==> src/rtl/pifo_link_pkg.sv <==
// Shared definitions for the credit-based link: credit-width helper and the
// link beat layout used by the transmit side.

// The beat struct depends on the instantiating module's DATA_WIDTH, which a
// package cannot take as a parameter, so the layout is provided as a macro
// that the module expands with its own width.
`define PIFO_LINK_BEAT_T(W) struct packed { logic valid; logic [(W)-1:0] data; }

package pifo_link_pkg;

    // Width needed to hold a count from 0 up to and including depth.
    function automatic int f__credit_width(input int depth);
        return $clog2(depth + 1);
    endfunction

endpackage : pifo_link_pkg

==> src/rtl/credit_fifo_tx_if.sv <==
// Signal bundle for credit_fifo_tx: upstream valid/ready, registered link,
// credit return path, clear and status.
//   master : the environment (upstream source and remote receiver)
//   slave  : the credit_fifo_tx block itself

interface credit_fifo_tx_if #(
    parameter int DATA_WIDTH = 64,
    parameter int CREDITS    = 3
);
    import pifo_link_pkg::*;

    localparam int CREDIT_WIDTH = f__credit_width(CREDITS);

    // Upstream handshake
    logic                    i__data_in_valid;
    logic [DATA_WIDTH-1:0]   i__data_in;
    logic                    o__data_in_ready;

    // Link toward the remote FIFO
    logic                    o__tx_valid;
    logic [DATA_WIDTH-1:0]   o__tx_data;

    // Credit return and shared clear
    logic                    i__credit_return;
    logic                    i__clear_all;

    // Status
    logic [CREDIT_WIDTH-1:0] o__credits;
    logic                    o__idle;
    logic                    o__credit_error;

    modport master (
        output i__data_in_valid,
        output i__data_in,
        input  o__data_in_ready,
        input  o__tx_valid,
        input  o__tx_data,
        output i__credit_return,
        output i__clear_all,
        input  o__credits,
        input  o__idle,
        input  o__credit_error
    );

    modport slave (
        input  i__data_in_valid,
        input  i__data_in,
        output o__data_in_ready,
        output o__tx_valid,
        output o__tx_data,
        input  i__credit_return,
        input  i__clear_all,
        output o__credits,
        output o__idle,
        output o__credit_error
    );

endinterface : credit_fifo_tx_if

==> src/rtl/credit_counter.sv <==
// Up/down credit counter that resets and clears to NUM_CREDITS, saturates
// at NUM_CREDITS and flags an attempted increment past that value.

module credit_counter #(
    parameter int NUM_CREDITS = 3,
    parameter int COUNT_WIDTH = 2
) (
    input  logic                   clk,
    input  logic                   reset,
    input  logic                   i__clear,
    input  logic                   i__dec,
    input  logic                   i__inc,
    output logic [COUNT_WIDTH-1:0] o__count,
    output logic [COUNT_WIDTH-1:0] o__count__next,
    output logic                   o__overflow
);

    localparam logic [COUNT_WIDTH-1:0] FULL = COUNT_WIDTH'(NUM_CREDITS);

    // Next count: clear wins; a simultaneous inc and dec cancel out.
    always_comb begin
        // NOTE: every output of this block gets a default first, so no path
        // leaves it unassigned and no latch is inferred.
        o__count__next = o__count;
        o__overflow    = 1'b0;
        if (i__clear) begin
            o__count__next = FULL;
        end else if (i__dec && !i__inc) begin
            o__count__next = o__count - 1'b1;
        end else if (i__inc && !i__dec) begin
            if (o__count == FULL) begin
                o__overflow = 1'b1;
            end else begin
                o__count__next = o__count + 1'b1;
            end
        end
    end

    // Count register; reset returns all credits home.
    always_ff @(posedge clk or posedge reset) begin
        // NOTE: sequential state is written with non-blocking assignments so
        // every register samples its inputs from before this clock edge.
        if (reset) begin
            o__count <= FULL;
        end else begin
            o__count <= o__count__next;
        end
    end

endmodule : credit_counter

==> src/rtl/credit_fifo_tx.sv <==
// Transmit end of a credit-based link. Words are accepted upstream only
// while a remote FIFO slot is known to be free, so the registered link
// never needs backpressure.

module credit_fifo_tx
    import pifo_link_pkg::*;
#(
    parameter int DATA_WIDTH = 64,
    parameter int CREDITS    = 3
) (
    input  logic             clk,
    input  logic             reset,
    credit_fifo_tx_if.slave  bus
);

    localparam int CREDIT_WIDTH = f__credit_width(CREDITS);
    localparam logic [CREDIT_WIDTH-1:0] FULL_CREDITS = CREDIT_WIDTH'(CREDITS);

    typedef `PIFO_LINK_BEAT_T(DATA_WIDTH) link_beat_t;

    link_beat_t              r__beat;
    logic [CREDIT_WIDTH-1:0] r__credits;
    logic [CREDIT_WIDTH-1:0] credits_next;
    logic                    r__credit_error;
    logic                    overflow;
    logic                    send;

    // Ready looks only at the registered count: a credit returned this cycle
    // can be spent next cycle. Clear and reset both block acceptance.
    assign bus.o__data_in_ready = (r__credits != '0) & ~bus.i__clear_all & ~reset;
    assign send                 = bus.i__data_in_valid & bus.o__data_in_ready;

    credit_counter #(
        .NUM_CREDITS (CREDITS),
        .COUNT_WIDTH (CREDIT_WIDTH)
    ) u_credit_counter (
        .clk            (clk),
        .reset          (reset),
        .i__clear       (bus.i__clear_all),
        .i__dec         (send),
        .i__inc         (bus.i__credit_return),
        .o__count       (r__credits),
        .o__count__next (credits_next),
        .o__overflow    (overflow)
    );

    // Link register: one-cycle launch of each accepted word; data holds
    // between beats. Clear never coincides with a send since ready is low.
    always_ff @(posedge clk or posedge reset) begin
        if (reset) begin
            r__beat <= '0;
        end else begin
            r__beat.valid <= send;
            if (send) begin
                r__beat.data <= bus.i__data_in;
            end
        end
    end

    // Sticky overflow flag, cleared only by reset or clear.
    always_ff @(posedge clk or posedge reset) begin
        if (reset) begin
            r__credit_error <= 1'b0;
        end else if (bus.i__clear_all) begin
            r__credit_error <= 1'b0;
        end else if (overflow) begin
            r__credit_error <= 1'b1;
        end
    end

    assign bus.o__tx_valid     = r__beat.valid;
    assign bus.o__tx_data      = r__beat.data;
    assign bus.o__credits      = r__credits;
    assign bus.o__credit_error = r__credit_error;
    assign bus.o__idle         = (r__credits == FULL_CREDITS) & ~r__beat.valid;

    // The counter saturates, so its next value never exceeds the depth.
    a_credits_bounded : assert property (
        @(posedge clk) disable iff (reset) credits_next <= FULL_CREDITS
    );

endmodule : credit_fifo_tx

==> src/flat_wrapper.sv <==
// flat-port wrapper written by rule: the top's interface ports become plain ports
module credit_fifo_tx_flat import pifo_link_pkg::*;
#(
    parameter int DATA_WIDTH = 64,
    parameter int CREDITS    = 3
)
  (clk, reset, bus_i__data_in_valid, bus_i__data_in, bus_o__data_in_ready, bus_o__tx_valid, bus_o__tx_data, bus_i__credit_return, bus_i__clear_all, bus_o__credits, bus_o__idle, bus_o__credit_error);
  credit_fifo_tx_if #(.DATA_WIDTH(DATA_WIDTH), .CREDITS(CREDITS)) bus_i ();
  input  logic clk;
  input  logic reset;
  input wire logic [$bits(bus_i.i__data_in_valid)-1:0] bus_i__data_in_valid;
  input wire logic [$bits(bus_i.i__data_in)-1:0] bus_i__data_in;
  output wire logic [$bits(bus_i.o__data_in_ready)-1:0] bus_o__data_in_ready;
  output wire logic [$bits(bus_i.o__tx_valid)-1:0] bus_o__tx_valid;
  output wire logic [$bits(bus_i.o__tx_data)-1:0] bus_o__tx_data;
  input wire logic [$bits(bus_i.i__credit_return)-1:0] bus_i__credit_return;
  input wire logic [$bits(bus_i.i__clear_all)-1:0] bus_i__clear_all;
  output wire logic [$bits(bus_i.o__credits)-1:0] bus_o__credits;
  output wire logic [$bits(bus_i.o__idle)-1:0] bus_o__idle;
  output wire logic [$bits(bus_i.o__credit_error)-1:0] bus_o__credit_error;
  assign bus_i.i__data_in_valid = bus_i__data_in_valid;
  assign bus_i.i__data_in = bus_i__data_in;
  assign bus_o__data_in_ready = bus_i.o__data_in_ready;
  assign bus_o__tx_valid = bus_i.o__tx_valid;
  assign bus_o__tx_data = bus_i.o__tx_data;
  assign bus_i.i__credit_return = bus_i__credit_return;
  assign bus_i.i__clear_all = bus_i__clear_all;
  assign bus_o__credits = bus_i.o__credits;
  assign bus_o__idle = bus_i.o__idle;
  assign bus_o__credit_error = bus_i.o__credit_error;
  credit_fifo_tx #(.DATA_WIDTH(DATA_WIDTH), .CREDITS(CREDITS)) u_core (.clk(clk), .reset(reset), .bus(bus_i));
endmodule
==> config.mk <==
export PLATFORM = asap7
export DESIGN_NAME = credit_fifo_tx_flat
export DESIGN_NICKNAME = d
export VERILOG_FILES = /design/src/rtl/pifo_link_pkg.sv /design/src/rtl/credit_fifo_tx_if.sv /design/src/rtl/credit_counter.sv /design/src/rtl/credit_fifo_tx.sv /design/src/flat_wrapper.sv
export SDC_FILE = /design/constraint.sdc
export NUM_CORES = 1
export LEC_CHECK = 0
export ABC_AREA = 1
export BUFFER_PORTS_ARGS = -buffer_cell BUFx2_ASAP7_75t_R
export CAP_MARGIN = 20
export CORE_UTILIZATION = 50
export CORNER = TC
export DETAILED_ROUTE_END_ITERATION = 10
export PLACE_DENSITY = 0.81
export SLEW_MARGIN = 20
export SYNTH_ARGS = -nofsm -noshare
export SYNTH_HDL_FRONTEND = slang
export SYNTH_SLANG_ARGS = --single-unit
==> constraint.sdc <==
# times in ps, capacitances in fF
create_clock -name clk -period 380 [get_ports clk]
set_input_delay 19 -clock clk [delete_from_list [all_inputs] [get_ports clk]]
set_output_delay 19 -clock clk [all_outputs]
set_load 3 [all_outputs]
==> asap7_excerpts/config.mk <==
# Some lines of asap7/config.mk
# The design's config.mk overrides what is set with ?=.
export DONT_USE_CELLS          = *x1p*_ASAP7* *xp*_ASAP7*
export DONT_USE_CELLS          += SDF* ICG*
export IO_PLACER_H             ?= M4
export IO_PLACER_V             ?= M5
export MIN_ROUTING_LAYER       ?= M2
export MIN_CLK_ROUTING_LAYER   ?= M4
export MAX_ROUTING_LAYER       ?= M7
==> asap7_excerpts/tech.lef <==
# Some lines of asap7/lef/asap7_tech_1x_201209.lef
LAYER M1
  TYPE ROUTING ;
  DIRECTION VERTICAL ;
  PITCH 0.036 ;
  WIDTH 0.018 ;
END M1
LAYER M2
  TYPE ROUTING ;
  DIRECTION HORIZONTAL ;
  WIDTH 0.018 ;
  PITCH 0.045 0.036 ;
END M2
LAYER M3
  TYPE ROUTING ;
  DIRECTION VERTICAL ;
  PITCH 0.036 ;
  WIDTH 0.018 ;
END M3
LAYER M4
  TYPE ROUTING ;
  DIRECTION HORIZONTAL ;
  PITCH 0.048 ;
  WIDTH 0.024 ;
END M4
LAYER M5
  TYPE ROUTING ;
  DIRECTION VERTICAL ;
  PITCH 0.048 ;
  WIDTH 0.024 ;
END M5
LAYER M6
  TYPE ROUTING ;
  DIRECTION HORIZONTAL ;
  PITCH 0.064 ;
  WIDTH 0.032 ;
END M6
LAYER M7
  TYPE ROUTING ;
  DIRECTION VERTICAL ;
  PITCH 0.064 ;
  WIDTH 0.032 ;
  TYPE ROUTING ;
  DIRECTION VERTICAL ;
END M7
# Some lines of asap7/lef/asap7sc7p5t_28_R_1x_220121a.lef
SITE asap7sc7p5t
  CLASS CORE ;
  SIZE 0.054 BY 0.270 ;
END asap7sc7p5t
==> asap7_excerpts/setRC.tcl <==
# Some lines of asap7/setRC.tcl
# kohm/um and fF/um, for estimates until the routed wires are extracted.
set_layer_rc -layer M2 -resistance 4.62311E-02 -capacitance 1.84542E-01
set_layer_rc -layer M3 -resistance 3.63251E-02 -capacitance 1.53955E-01
set_layer_rc -layer M4 -resistance 2.03083E-02 -capacitance 1.89434E-01
set_layer_rc -layer M5 -resistance 1.93005E-02 -capacitance 1.71593E-01
set_layer_rc -layer M6 -resistance 1.18619E-02 -capacitance 1.76146E-01
set_layer_rc -layer M7 -resistance 1.25311E-02 -capacitance 1.47030E-01
set_wire_rc -signal -resistance 3.23151E-02 -capacitance 1.73323E-01
set_wire_rc -clock -resistance 5.13971E-02 -capacitance 1.44549E-01
==> asap7_excerpts/cells.lib <==
/* An excerpt, not the whole library; the values are those that the flow read. It holds, for a
   selection of cell families, the type with the most total area after synthesis (run 1). It also
   covers part of the worst setup path after synthesis (run 1). Some of that path's arcs have their
   delay table, in full. Units and nominal conditions, the same in each file, are given once.
   Everything else is left out. */
/* asap7/lib/NLDM/asap7sc7p5t_AO_RVT_TT_nldm_211120.lib.gz */
library (asap7sc7p5t_AO_RVT_TT_nldm_211120) {
  delay_model : table_lookup;
  capacitive_load_unit (1,ff);
  leakage_power_unit : "1pW";
  time_unit : "1ps";
  voltage_unit : "1V";
  nom_temperature : 25;
  nom_voltage : 0.7;
  operating_conditions (PVT_0P7V_25C) {
    process : 1;
    temperature : 25;
    voltage : 0.7;
  }
  cell (AO21x2_ASAP7_75t_R) {
    area : 0.10206;
    leakage_power () {
      value : 173.034;
    }
    pin (Y) {
      direction : output;
      function : "(A1 * A2) + (B)";
    }
    pin (A1) {
      direction : input;
      capacitance : 0.556339;
    }
    pin (A2) {
      direction : input;
      capacitance : 0.5718;
    }
    pin (B) {
      direction : input;
      capacitance : 0.572446;
    }
  }
}
/* asap7/lib/NLDM/asap7sc7p5t_OA_RVT_TT_nldm_211120.lib.gz */
library (asap7sc7p5t_OA_RVT_TT_nldm_211120) {
  lu_table_template (delay_template_7x7_x1) {
    variable_1 : input_net_transition;
    variable_2 : total_output_net_capacitance;
  }
  cell (OAI21x1_ASAP7_75t_R) {
    area : 0.11664;
    pin (Y) {
      direction : output;
      function : "(!A1 * !A2) + (!B)";
      timing () {
        related_pin : "A1";
        timing_sense : negative_unate;
        timing_type : combinational;
        cell_rise (delay_template_7x7_x1) {
          index_1 ("5, 10, 20, 40, 80, 160, 320");
          index_2 ("0.72, 1.44, 2.88, 5.76, 11.52, 23.04, 46.08");
          values ( \
            "10.3316, 13.1814, 18.8372, 30.0249, 52.3277, 96.8692, 185.869", \
            "11.8486, 14.727, 20.4185, 31.5702, 53.9106, 98.4307, 187.404", \
            "14.9952, 18.023, 23.7343, 34.8714, 57.1136, 101.681, 190.586", \
            "19.4931, 23.4895, 30.292, 41.7025, 63.7443, 108.134, 197.146", \
            "25.6414, 30.8957, 39.9554, 54.438, 77.4349, 121.961, 210.727", \
            "34.0132, 41.0289, 53.0984, 72.1754, 102.44, 149.52, 238.686", \
            "46.4748, 55.475, 71.1027, 96.6761, 136.315, 198.535, 293.891" \
          );
        }
      }
    }
    pin (A1) {
      direction : input;
      capacitance : 1.1124;
    }
    pin (A2) {
      direction : input;
      capacitance : 0.952497;
    }
    pin (B) {
      direction : input;
      capacitance : 1.25069;
    }
  }
}
/* asap7/lib/NLDM/asap7sc7p5t_SEQ_RVT_TT_nldm_220123.lib */
library (asap7sc7p5t_SEQ_RVT_TT_nldm_220123) {
  cell (DFFASRHQNx1_ASAP7_75t_R) {
    area : 0.37908;
    leakage_power () {
      value : 288.555;
    }
    pin (QN) {
      direction : output;
      function : "IQN";
    }
    pin (CLK) {
      direction : input;
      capacitance : 0.462899;
    }
    pin (D) {
      direction : input;
      capacitance : 0.561679;
    }
    pin (RESETN) {
      direction : input;
      capacitance : 0.73979;
    }
    pin (SETN) {
      direction : input;
      capacitance : 1.07945;
    }
    ff (IQN,IQNN) {
      clear : "!SETN";
      clocked_on : "CLK";
      next_state : "!D";
      preset : "!RESETN";
    }
  }
}
/* asap7/lib/NLDM/asap7sc7p5t_SIMPLE_RVT_TT_nldm_211120.lib.gz */
library (asap7sc7p5t_SIMPLE_RVT_TT_nldm_211120) {
  lu_table_template (delay_template_7x7_x1) {
    variable_1 : input_net_transition;
    variable_2 : total_output_net_capacitance;
  }
  cell (AND2x2_ASAP7_75t_R) {
    area : 0.08748;
    pin (Y) {
      direction : output;
      function : "(A * B)";
      timing () {
        related_pin : "B";
        timing_sense : positive_unate;
        timing_type : combinational;
        cell_rise (delay_template_7x7_x1) {
          index_1 ("5, 10, 20, 40, 80, 160, 320");
          index_2 ("1.44, 2.88, 5.76, 11.52, 23.04, 46.08, 92.16");
          values ( \
            "19.3874, 22.9997, 29.2926, 41.028, 63.9819, 109.645, 200.823", \
            "21.042, 24.6474, 30.9179, 42.684, 65.5665, 111.298, 202.421", \
            "24.0901, 27.6689, 33.958, 45.7099, 68.6626, 114.338, 205.529", \
            "29.1856, 32.8519, 39.2134, 50.9233, 73.883, 119.549, 210.757", \
            "35.9253, 39.6315, 46.0417, 57.8838, 80.9535, 126.654, 217.862", \
            "44.7857, 48.6958, 55.1477, 66.9493, 90.0904, 136.087, 227.247", \
            "55.5272, 59.9823, 66.7524, 78.5316, 101.355, 147.208, 238.648" \
          );
        }
      }
    }
    pin (A) {
      direction : input;
      capacitance : 0.483326;
    }
    pin (B) {
      direction : input;
      capacitance : 0.526322;
    }
  }
  cell (NOR2x1_ASAP7_75t_R) {
    area : 0.08748;
    leakage_power () {
      value : 82.0628;
    }
    pin (Y) {
      direction : output;
      function : "(!A * !B)";
    }
    pin (A) {
      direction : input;
      capacitance : 1.00136;
    }
    pin (B) {
      direction : input;
      capacitance : 1.01718;
    }
  }
}
## Use of the excerpt's cells after synthesis (run 1)

Instances and area:

| cell | count | area (um^2) |
|---|---|---|
| DFFASRHQNx1 | 68 | 25.777 |
| NOR2x1 | 69 | 6.036 |
| AO21x2 | 40 | 4.082 |
| OAI21x1 | 4 | 0.467 |
| AND2x2 | 1 | 0.087 |
| other types (15) | 129 | 9.594 |
| total | 311 | 46.044 |

## Cell delays on the worst setup path before layout (run 1)

Ideal clock, no wire load.

| launch | value |
|---|---|
| kind | reg2reg |
| clock arrival at the launching flip-flop | 0.0 ps |

Arcs:

| cell | timing arc | transitions | input transition (ps) | fanout | output load (fF) | arc delay (ps) |
|---|---|---|---|---|---|---|
| DFFASRHQNx1 | CLK -> QN | rise -> rise | 0.0 | 3 | 3.65 | 67.1 |
| INVx1 | A -> Y | rise -> fall | 45.8 | 2 | 4.85 | 33.3 |
| NAND2x2 | A -> Y | fall -> rise | 40.7 | 5 | 4.33 | 28.9 |
| AND2x2 | B -> Y | rise -> rise | 32.2 | 2 | 1.85 | 28.2 |
| INVx1 | A -> Y | rise -> fall | 14.1 | 1 | 1.10 | 10.1 |
| OAI21x1 | A1 -> Y | fall -> rise | 11.1 | 1 | 1.02 | 13.4 |
| NOR2x1 | B -> Y | rise -> fall | 19.5 | 1 | 1.25 | 13.9 |
| OAI21x1 | B -> Y | fall -> rise | 16.5 | 1 | 0.56 | 8.8 |

| end of the path | value |
|---|---|
| arrival time | 203.7 ps |
| required time | 351.8 ps |
| path slack | 148.1 ps |

==> impl_results.md, run 1 <==
* Placed Area at 59.2 um2
* Largest net degree at the start of global routing at 62
* Final setup fails at 0
* Simple-Gate Fraction of Synth Area at 16.7%
* DP HPWL at 710 um
* Setup CP Type: reg -> reg
* Commonest cells after routing, fill and taps aside: 281 x BUFx2, 73 x INVx1, 69 x NOR2x1
* Setup_tns at 0 ps
* Routed WL at 1.08 mm
* Peak Freq at 3.32 GHz
* Max cap viols at 0
* Period utilization at 79.4%
* WL/cell at 1.49 um
* Multi-input gate area at 14.7 um2
* Tot Pwr at 672 uW
* Top-Level Pins at 139
* Buffers on Ports at 138
* Num CTS Buffers at 9
* Yosys warnings at 1
* CP Data Arrival Time at 346 ps
* Worst setup EP type: flip-flop
* Status: complete, no violations
* Die Ht at 11.6 um
* Chip width at 11.6 um
* # DRC at 0
* Commonest non-fill, non-tap cell in the layout: BUFx2
* P&R area growth vs syn at 53.2%
* Adder-cell share of the synthesized area at 0%
* CTS tree: built
* Unrepaired setup endpoints after global routing: false
* Final Hold Viols at 0
* PwrDens at 9530 nW/um2
* H-Tree Level Count at 3
* Seq/Total Area, Yosys at 56.0%
* Clock-pin slew on the worst setup and hold paths at 31 ps
* Final-stage net count at 717
* Post-CTS Setup Inserts at 0
* Synth Cell Area at 46.0 um2
* Share of layout cells above drive strength 1 at 51.8%
* Worst skew pair latency at 61 ps
* RePlAce Congestion at 0.543
* Hold crit path type: in -> reg
* ANT cells at 0
* Critical path startpoint: u_core.u_credit_counter.o__count[1]
* XOR/XNOR Fraction of Synth Area at 0%
* Maximum clock insertion buffer count at 2
* Critical path required time at 425 ps
* Root Buffer Master: BUFx2
* Vias/cell at 5.43
* Leakage power at 0.0460 uW
* Filler cell count at 389
* Vias in the first global route at 3806
* CP Launch Type: flip-flop
* Initial core utilization at 51.0%
* Max transition margin at 37.6%
* Die Area at 134 um2
* Final Hold Slack at 6.39 ps
* RR Startpoint: u_core.u_credit_counter.o__count[1]
* Maximum VDD drop at 0.00338 V
* Period minus WS final at 302 ps
* Skew final at 5.07 ps
* Netlist cell types at 20
* DRT iter0 DRCs at 85
* Worst-margin pin slew at 200 ps
* Number of gates resized after CTS at 0
* Compound-gate portion of the synthesized area at 15.2%
* Mean Syn Cell Area at 0.148 um2
* Post-route ant nets at 0
* Yosys reg bits at 68
* Clock sink count at 68
* Final instance area at 70.5 um2
* Hold Crit Start: bus_i__data_in[23]
* Global-route wire length before repair at 1.74 mm
* Core Box Area at 90.3 um2
* Synthesized instance count at 311
* Global route overflow at 0
* Total GRT Usage at 9.89%
* Largest family of logic cells by synthesized area: simple AND/OR/NAND/NOR gates
* Max-slew violation count at 0
* DR vias at 3919
* Seq. cell area at 25.8 um2
* FP Rows at 35
* 1st-pass router iterations at 3
* Crit-path max FO at 55
* Fin util at 78.1%
-- worst max-delay path: stages, from the launching register on --
cell	delay (ps)
DFFASRHQNx1	80
NAND2x2	30
NAND2x2	17
NOR2x2	39
BUFx6f	51
AO21x2	40
-- kinds of logic after synthesis --
logic type | Yosys count
buffers and inverters | 90
flip-flops | 68
AO/OA/AOI/OAI | 71
other | 1
AND/OR/NAND/NOR | 81
-- stage by stage --
step / cells / setup slack (ps)
after global placement: 574 / 100
final: 722 / 78.3
after floorplan: 378 / 99.0
after global routing: 722 / 74.2
after detailed placement: 574 / 95.8
after CTS: 709 / 90.3
-- cell usage after synthesis --
cell type,number,area [um2]
AND2x2,1,0.0875
AO21x1,24,2.10
AO21x2,40,4.08
AOI21x1,2,0.233
BUFx12f,5,1.31
BUFx2,2,0.146
BUFx3,6,0.525
BUFx6f,2,0.292
DFFASRHQNx1,68,25.8
INVx1,74,3.24
INVx2,1,0.0583
NAND2x1,2,0.175
NAND2x2,3,0.437
NAND3x1,2,0.321
NOR2x1,69,6.04
NOR2x2,2,0.292
NOR3x1,2,0.321
OA21x2,1,0.102
OAI21x1,4,0.467
TIEHIx1,1,0.0437
-- report_power, final --
| part | switching [uW] | internal [uW] | total [uW] |
|---|---|---|---|
| Sequential | 35.6 | 235 | 271 |
| Clock | 68.8 | 72.1 | 141 |
| Combinational | 131 | 129 | 260 |
-- worst paths after layout --
kind	endpoint	slack, ps	cells after the start
min in group asynchronous	u_core.bus.o__credit_error	17	3
setup reg to reg	u_core.bus.o__tx_data[6]	78	5
max in group asynchronous	u_core.bus.o__tx_data[62]	238	4
setup / recovery	u_core.bus.o__tx_data[6]	78	5
hold reg to reg	u_core.u_credit_counter.o__count[1]	66	1
hold / removal	u_core.bus.o__tx_data[23]	6	4
-- area by class of cell --
class,count,area share [%]
sequential,68,36.6
tap,70,2.89
multi-input combinational,152,20.8
inverter,75,4.69
timing repair buffer,274,28.6
tie,68,4.22
clock buffer,15,2.32
-- routing by layer --
metal / track usage, % / routed length (um) / vias up
M5: 3.80 / 56 / 0
M4: 4.61 / 141 / 66
M6: 0 / 0 / 0
M7: 0 / 0 / -
M1: - / - / 1525
M2: 20.9 / 353 / 2026
M3: 19.5 / 528 / 302
-- flip-flops by register name, summed over array words and instances (netlist names) --
name,flops
u_core.bus.o__tx_data,64
u_core.u_credit_counter.o__count,2
u_core.bus.o__credit_error,1
u_core.bus.o__tx_valid,1
-- timing repair --
action / 4_1_cts / 5_1_grt
endpoints found under the setup margin: 0 / 0
hold endpoints to repair: 67 / 8
hold buffers: 120 / 13
No activity file was read; power rests on OpenSTA's default activity.
==> run 2: changes to the inputs <==
ABC_AREA = 0   (was 1)
CORE_UTILIZATION = 45   (was 50)
PLACE_DENSITY = 0.78   (was 0.81)
clock period = 246 ps   (was 380 ps; I/O delays follow)
==> run 2 against run 1 <==
Flip-flop and latch count did not move. Clock-buffer cell count fell by 1. Sequential power rose by 38%. Hold slack got worse by 3.5 ps. Utilization rose by 1.3 points. Via count rose by 16%. Critical endpoint is now u_core.bus.o__tx_data[26]. Maximum frequency rose by 26%. Highest routed layer unchanged. Combinational power rose by 47%. Die area rose by 5.9%. Register-to-register slack got worse by 72 ps. Worst setup slack got worse by 72 ps.
==> impl_results.md, run 2 <==
* Clock-pin slew on the worst setup and hold paths at 33 ps
* CP Launch Type: flip-flop
* Yosys reg bits at 68
* Max-slew violation count at 0
* Vias in the first global route at 4101
* Final instance area at 76.2 um2
* Internal power at 662 uW
* Mean Syn Cell Area at 0.145 um2
* Total GRT Usage at 10.3%
* Skew final at 5.23 ps
* Worst setup EP type: flip-flop
* Tot Pwr at 977 uW
* 1st-pass router iterations at 4
* Fraction of power spent switching nets at 32.2%
* Maximum VDD drop at 0.00498 V
* Filler cell count at 401
* Final setup fails at 0
* Top-Level Pins at 139
* FP Rows at 36
* Yosys warnings at 1
* Synth area leader: DFFASRHQNx1
* Global-route wire length before repair at 1.87 mm
* Leakage power at 0.0559 uW
* CTS tree: built
* Final Hold Viols at 0
* Global route overflow at 0
* DR vias at 4563
* # DRC at 0
* Die Ht at 11.9 um
* Final Hold Slack at 2.88 ps
* Peak Freq at 4.17 GHz
* Max cap viols at 0
* Synth cell count leaders: 73 x INVx1, 68 x DFFASRHQNx1, 66 x OA21x2
* Placed Area at 59.3 um2
* P&R area growth vs syn at 71.7%
* Worst-margin pin slew at 90.7 ps
* Chip width at 11.9 um
* Sw power at 315 uW
* Die Area at 142 um2
* Synth Cell Area at 44.4 um2
* Commonest non-fill, non-tap cell in the layout: BUFx2
* Max reg flops at 64
* H-Tree Level Count at 3
* Top cell type's share of synthesized area at 58.0%
* Fin util at 79.4%
* Period utilization at 97.5%
* Reg-to-reg slack, setup at 6 ps
* Most frequent cell after synthesis: INVx1
* Synth Flop Type: DFFASRHQNx1
* Largest net degree at the start of global routing at 35
* Initial core utilization at 46.2%
* Maximum clock insertion buffer count at 2
* Buffers on Ports at 138
* Power share of the combinational group at 39.2%
* WL/cell at 1.67 um
* Netlist cell types at 16
* PwrDens at 12800 nW/um2
* Root Buffer Master: BUFx2
* Post-synthesis async set-or-reset flop share at 100%
* Unrepaired setup endpoints after global routing: true
* Critical path required time at 291 ps
* Post-route ant nets at 0
* Num CTS Buffers at 9
* Setup CP Type: reg -> reg
* Sequential Power Share at 38.1%
* Crit-path max FO at 16
* Vias/cell at 5.75
* Worst skew pair latency at 62 ps
* Final-stage net count at 786
* Clock sink count at 68
* Share of layout cells above drive strength 1 at 60.8%
* RePlAce Congestion at 0.548
* Largest cells by area after synthesis: DFFASRHQNx1 58%, OA21x2 15%, AO21x1 13%, INVx1 7.2%, BUFx2 2.6%
* Clock power share at 22.7%
* Core Box Area at 96.1 um2
* Synthesized instance count at 307
* Period minus WS final at 240 ps
* DRT iter0 DRCs at 105
* Max transition margin at 71.7%
* Routed WL at 1.33 mm
* ANT cells at 0
* CP Data Arrival Time at 284 ps
* Seq/Total Area, Yosys at 58.0%
* Status: complete, no violations
* Hold crit path type: in -> async
* Commonest cells after routing, fill and taps aside: 343 x BUFx2, 72 x INVx1, 68 x DFFASRHQNx1, 68 x TIEHIx1, 66 x OA21x2
* DP HPWL at 736 um
[run 2: changes by cell type in the layout (fill, tap and decap cells not counted), moves of 4 or more]
| cell | change |
|---|---|
| AO21x1 | +41 |
| BUFx3 | +6 |
| BUFx6f | +5 |
| NOR2x1 | -67 |
| BUFx2 | +62 |
| OA21x2 | +65 |
| OAI21x1 | -4 |
| AO21x2 | -40 |
[run 2: what timing repair did]
| action | 4_1_cts | 5_1_grt |
|---|---|---|
| setup endpoints to repair | 1 | 68 |
| gates cloned | 2 | 1 |
| hold buffers | 120 | 77 |
| pin swaps | 1 | 2 |
| setup buffers | 2 | 1 |
| endpoints found under the hold margin | 83 | 66 |
| gates resized for setup | 5 | 5 |
[run 2: critical path, stage by stage, from the launching register on]
cell and delay (ps):
DFFASRHQNx1 67, AOI211x1 38, BUFx3 34, NAND2x2 24, BUFx6f 31, OA21x2 26
[run 2: routing by layer]
| layer | global-route usage (%) | share of wire, % | wire length, um |
|---|---|---|---|
| M2 | 21.5 | 30 | 404 |
| M3 | 21.3 | 51 | 671 |
| M4 | 3.13 | 12 | 165 |
| M5 | 4.59 | 6.5 | 86 |
| M6 | 0 | 0 | 0 |
| M7 | 0 | 0 | 0 |
[run 2: final timing paths]
path	startpoint	to	depth (start not counted)
setup / recovery	u_core.u_credit_counter.o__count[1]	u_core.bus.o__tx_data[26]	5
hold / removal	reset	u_core.bus.o__tx_data[9]	5
setup reg to reg	u_core.u_credit_counter.o__count[1]	u_core.bus.o__tx_data[26]	5
hold reg to reg	u_core.bus.o__credit_error	u_core.bus.o__credit_error	2
max in group asynchronous	reset	u_core.u_credit_counter.o__count[0]	6
min in group clk	bus_i__data_in[13]	u_core.bus.o__tx_data[13]	4
[run 2: logic make-up after synthesis]
family,count (synthesis),synth area share [%]
AOI/OAI and AO/OA,135,29.2
buffers and inverters,94,10.8
DFF,68,58.0
other,1,0.0985
and+or+nand+nor,9,1.84
[run 2: layout make-up]
class                   count  area, um2  share of cell area [%]
flip-flops and latches     68       25.8                    33.8
well taps                  72       2.10                    2.75
clock inverters             2      0.175                   0.229
multi-input cells         145       13.9                    18.3
clock buffers              14       1.53                    2.01
inverters                  73       3.21                    4.21
repair buffers            352       26.5                    34.8
tie cells                  68       2.97                    3.90
[run 2: power groups by stage]
stage          logic [uW]  clock network (uW)  registers (uW)
2_1_floorplan         222                   0             380
3_3_place_gp          316                   0             381
3_5_place_dp          319                   0             382
4_1_cts               355                 223             372
5_1_grt               399                 231             375
6_report              383                 222             373
[run 2: per-stage QoR]
step | worst slack, ps | TNS [ps] | std cells
after floorplan | -3.04 | -80.0 | 374
after global placement | 17.7 | 0 | 575
after detailed placement | 14.5 | 0 | 575
after CTS | -7.43 | -147 | 715
after global routing | -0.720 | -1.11 | 794
final | 6.27 | 0 | 794
==> run 3: changes to the inputs <==
BUFFER_PORTS_ARGS = not set   (was -buffer_cell BUFx2_ASAP7_75t_R)
CORE_UTILIZATION = 50   (was 45)
DONT_BUFFER_PORTS = 1   (was not set)
PLACE_DENSITY = 0.7   (was 0.78)
==> run 3 against run 2 <==
The flow now finishes with violations (hold timing, setup timing). Utilization shrank 3.5 points. Highest routed layer unchanged. Global-route usage shrank 1.1 points. Critical path depth did not move. Routed wire length is 12% lower. Flip-flop and latch count unchanged. Register-to-register slack got worse by 37 ps. Largest cell class is now sequential cells.
==> impl_results.md, run 3 (synthesis results as in run 2) <==
* Chip width at 11.4 um
* DRT iter0 DRCs at 193
* Largest net degree at the start of global routing at 69
* Final Hold Slack at -30.3 ps
* # DRC at 0
* Internal power at 624 uW
* Setup CP Type: reg -> reg
* Max cap viols at 0
* Fraction of power spent switching nets at 31.9%
* M3 routed WL at 561 um
* 1st-pass router iterations at 4
* CTS tree: built
* ANT cells at 0
* FP Rows at 34
* Initial core utilization at 51.5%
* Period minus WS final at 276 ps
* Max reg flops at 64
* Critical path required time at 292 ps
* Sw power at 292 uW
* Period utilization at 112%
* H-Tree Level Count at 3
* Die Ht at 11.4 um
* Clock sink count at 68
* Worst-margin pin slew at 159 ps
* Final-stage net count at 649
* Failing checks: hold timing, setup timing
* Vias/cell at 6.08
* Buffers on Ports at 0
* Power share of the combinational group at 35.9%
* DR vias at 3961
* Hold crit path type: in -> reg
* Final Hold Viols at 44
* RePlAce Congestion at 0.529
* DP HPWL at 629 um
* Peak Freq at 3.62 GHz
* Global route overflow at 0
* Maximum clock insertion buffer count at 2
* Final setup fails at 47
* Final instance area at 65.4 um2
* Max transition margin at 50.4%
* Reg2reg path depth at 5
* PwrDens at 14000 nW/um2
* Status: complete, but fails checks
* Leakage power at 0.0446 uW
* CP Launch Type: flip-flop
* Sequential Power Share at 40.8%
* Share of layout cells above drive strength 1 at 51.5%
* Crit-path max FO at 67
* Root Buffer Master: BUFx2
* Worst skew pair latency at 61 ps
* Clock power share at 23.3%
* Top-Level Pins at 139
* Clock-pin slew on the worst setup and hold paths at 30 ps
* Vias in the first global route at 3335
* Setup slack at placement at 10.2 ps
* Routed WL at 1.17 mm
* Total GRT Usage at 9.23%
* Fin worst setup slack at -30.5 ps
* WL/cell at 1.79 um
* Max-slew violation count at 0
* Setup_tns at -927 ps
* Worst setup EP type: flip-flop
* CP Data Arrival Time at 323 ps
* Commonest cells after routing, fill and taps aside: 221 x BUFx2, 72 x INVx1, 68 x DFFASRHQNx1, 68 x TIEHIx1, 66 x OA21x2
* Die Area at 131 um2
* Hold Path Cell Cnt at 2
* Maximum VDD drop at 0.00401 V
* P&R area growth vs syn at 47.3%
* M4 WL post-DR at 179 um
* Global-route wire length before repair at 1.58 mm
* Post-route ant nets at 0
* Num CTS Buffers at 9
* Core Box Area at 86.3 um2
* Placed Area at 48.5 um2
* Skew final at 5.15 ps
* Commonest non-fill, non-tap cell in the layout: BUFx2
* M2 wire length at 346 um
## run 3: area by class of cell
class	instances	area, um2
Sequential cell	68	25.8
Fill cell	367	20.8
Timing Repair Buffer	216	16.1
Multi-Input combinational cell	144	13.8
Inverter	73	3.21
Tie cell	68	2.97
Tap cell	68	1.98
Clock buffer	15	1.56
## run 3: power by group through the flow
stage	logic [uW]	registers [uW]	clock network, uW
finish	329	373	213
global route	342	375	223
CTS	286	373	214
detailed placement	234	382	0
global placement	232	381	0
floorplan	222	380	0
## run 3: routing by layer
layer  GRT usage, %  vias up  part of all wire (%)
M1                -     1452                     -
M2             18.5     2023                    30
M3             17.3      402                    48
M4             5.29       84                    15
M5             4.88        0                   6.9
M6                0        0                     0
M7                0        -                     0
## run 3: what timing repair did
action,4_1_cts,5_1_grt
setup buffers,0,0
setup endpoints to repair,0,50
hold buffers,101,109
endpoints found under the hold margin,94,94
gates resized for setup,0,2
## run 3: worst max-delay path, cell delays in order, from the launching register on
cell and delay, ps:
DFFASRHQNx1 68, AOI211x1 29, BUFx10 37, AO21x1 39
OA21x2 22, BUFx2 18
## run 3: worst paths after layout
check / to / start / slack, ps
setup / recovery: u_core.bus.o__tx_data[33] / u_core.u_credit_counter.o__count[1] / -30
hold / removal: u_core.bus.o__tx_data[29] / bus_i__data_in[29] / -30
setup reg to reg: u_core.bus.o__tx_data[33] / u_core.u_credit_counter.o__count[1] / -30
hold reg to reg: u_core.bus.o__credit_error / u_core.bus.o__credit_error / 86
max in group asynchronous: u_core.u_credit_counter.o__count[0] / reset / 153
min in group asynchronous: u_core.bus.o__tx_data[41] / reset / 12
## run 3: metrics by stage
stage | power [uW] | utilization, % | cells
after global placement | 613 | 56.2 | 427
after detailed placement | 616 | 56.2 | 427
after floorplan | 602 | - | 374
final | 916 | 75.8 | 652
after CTS | 873 | 66.6 | 543
after global routing | 941 | 75.8 | 652
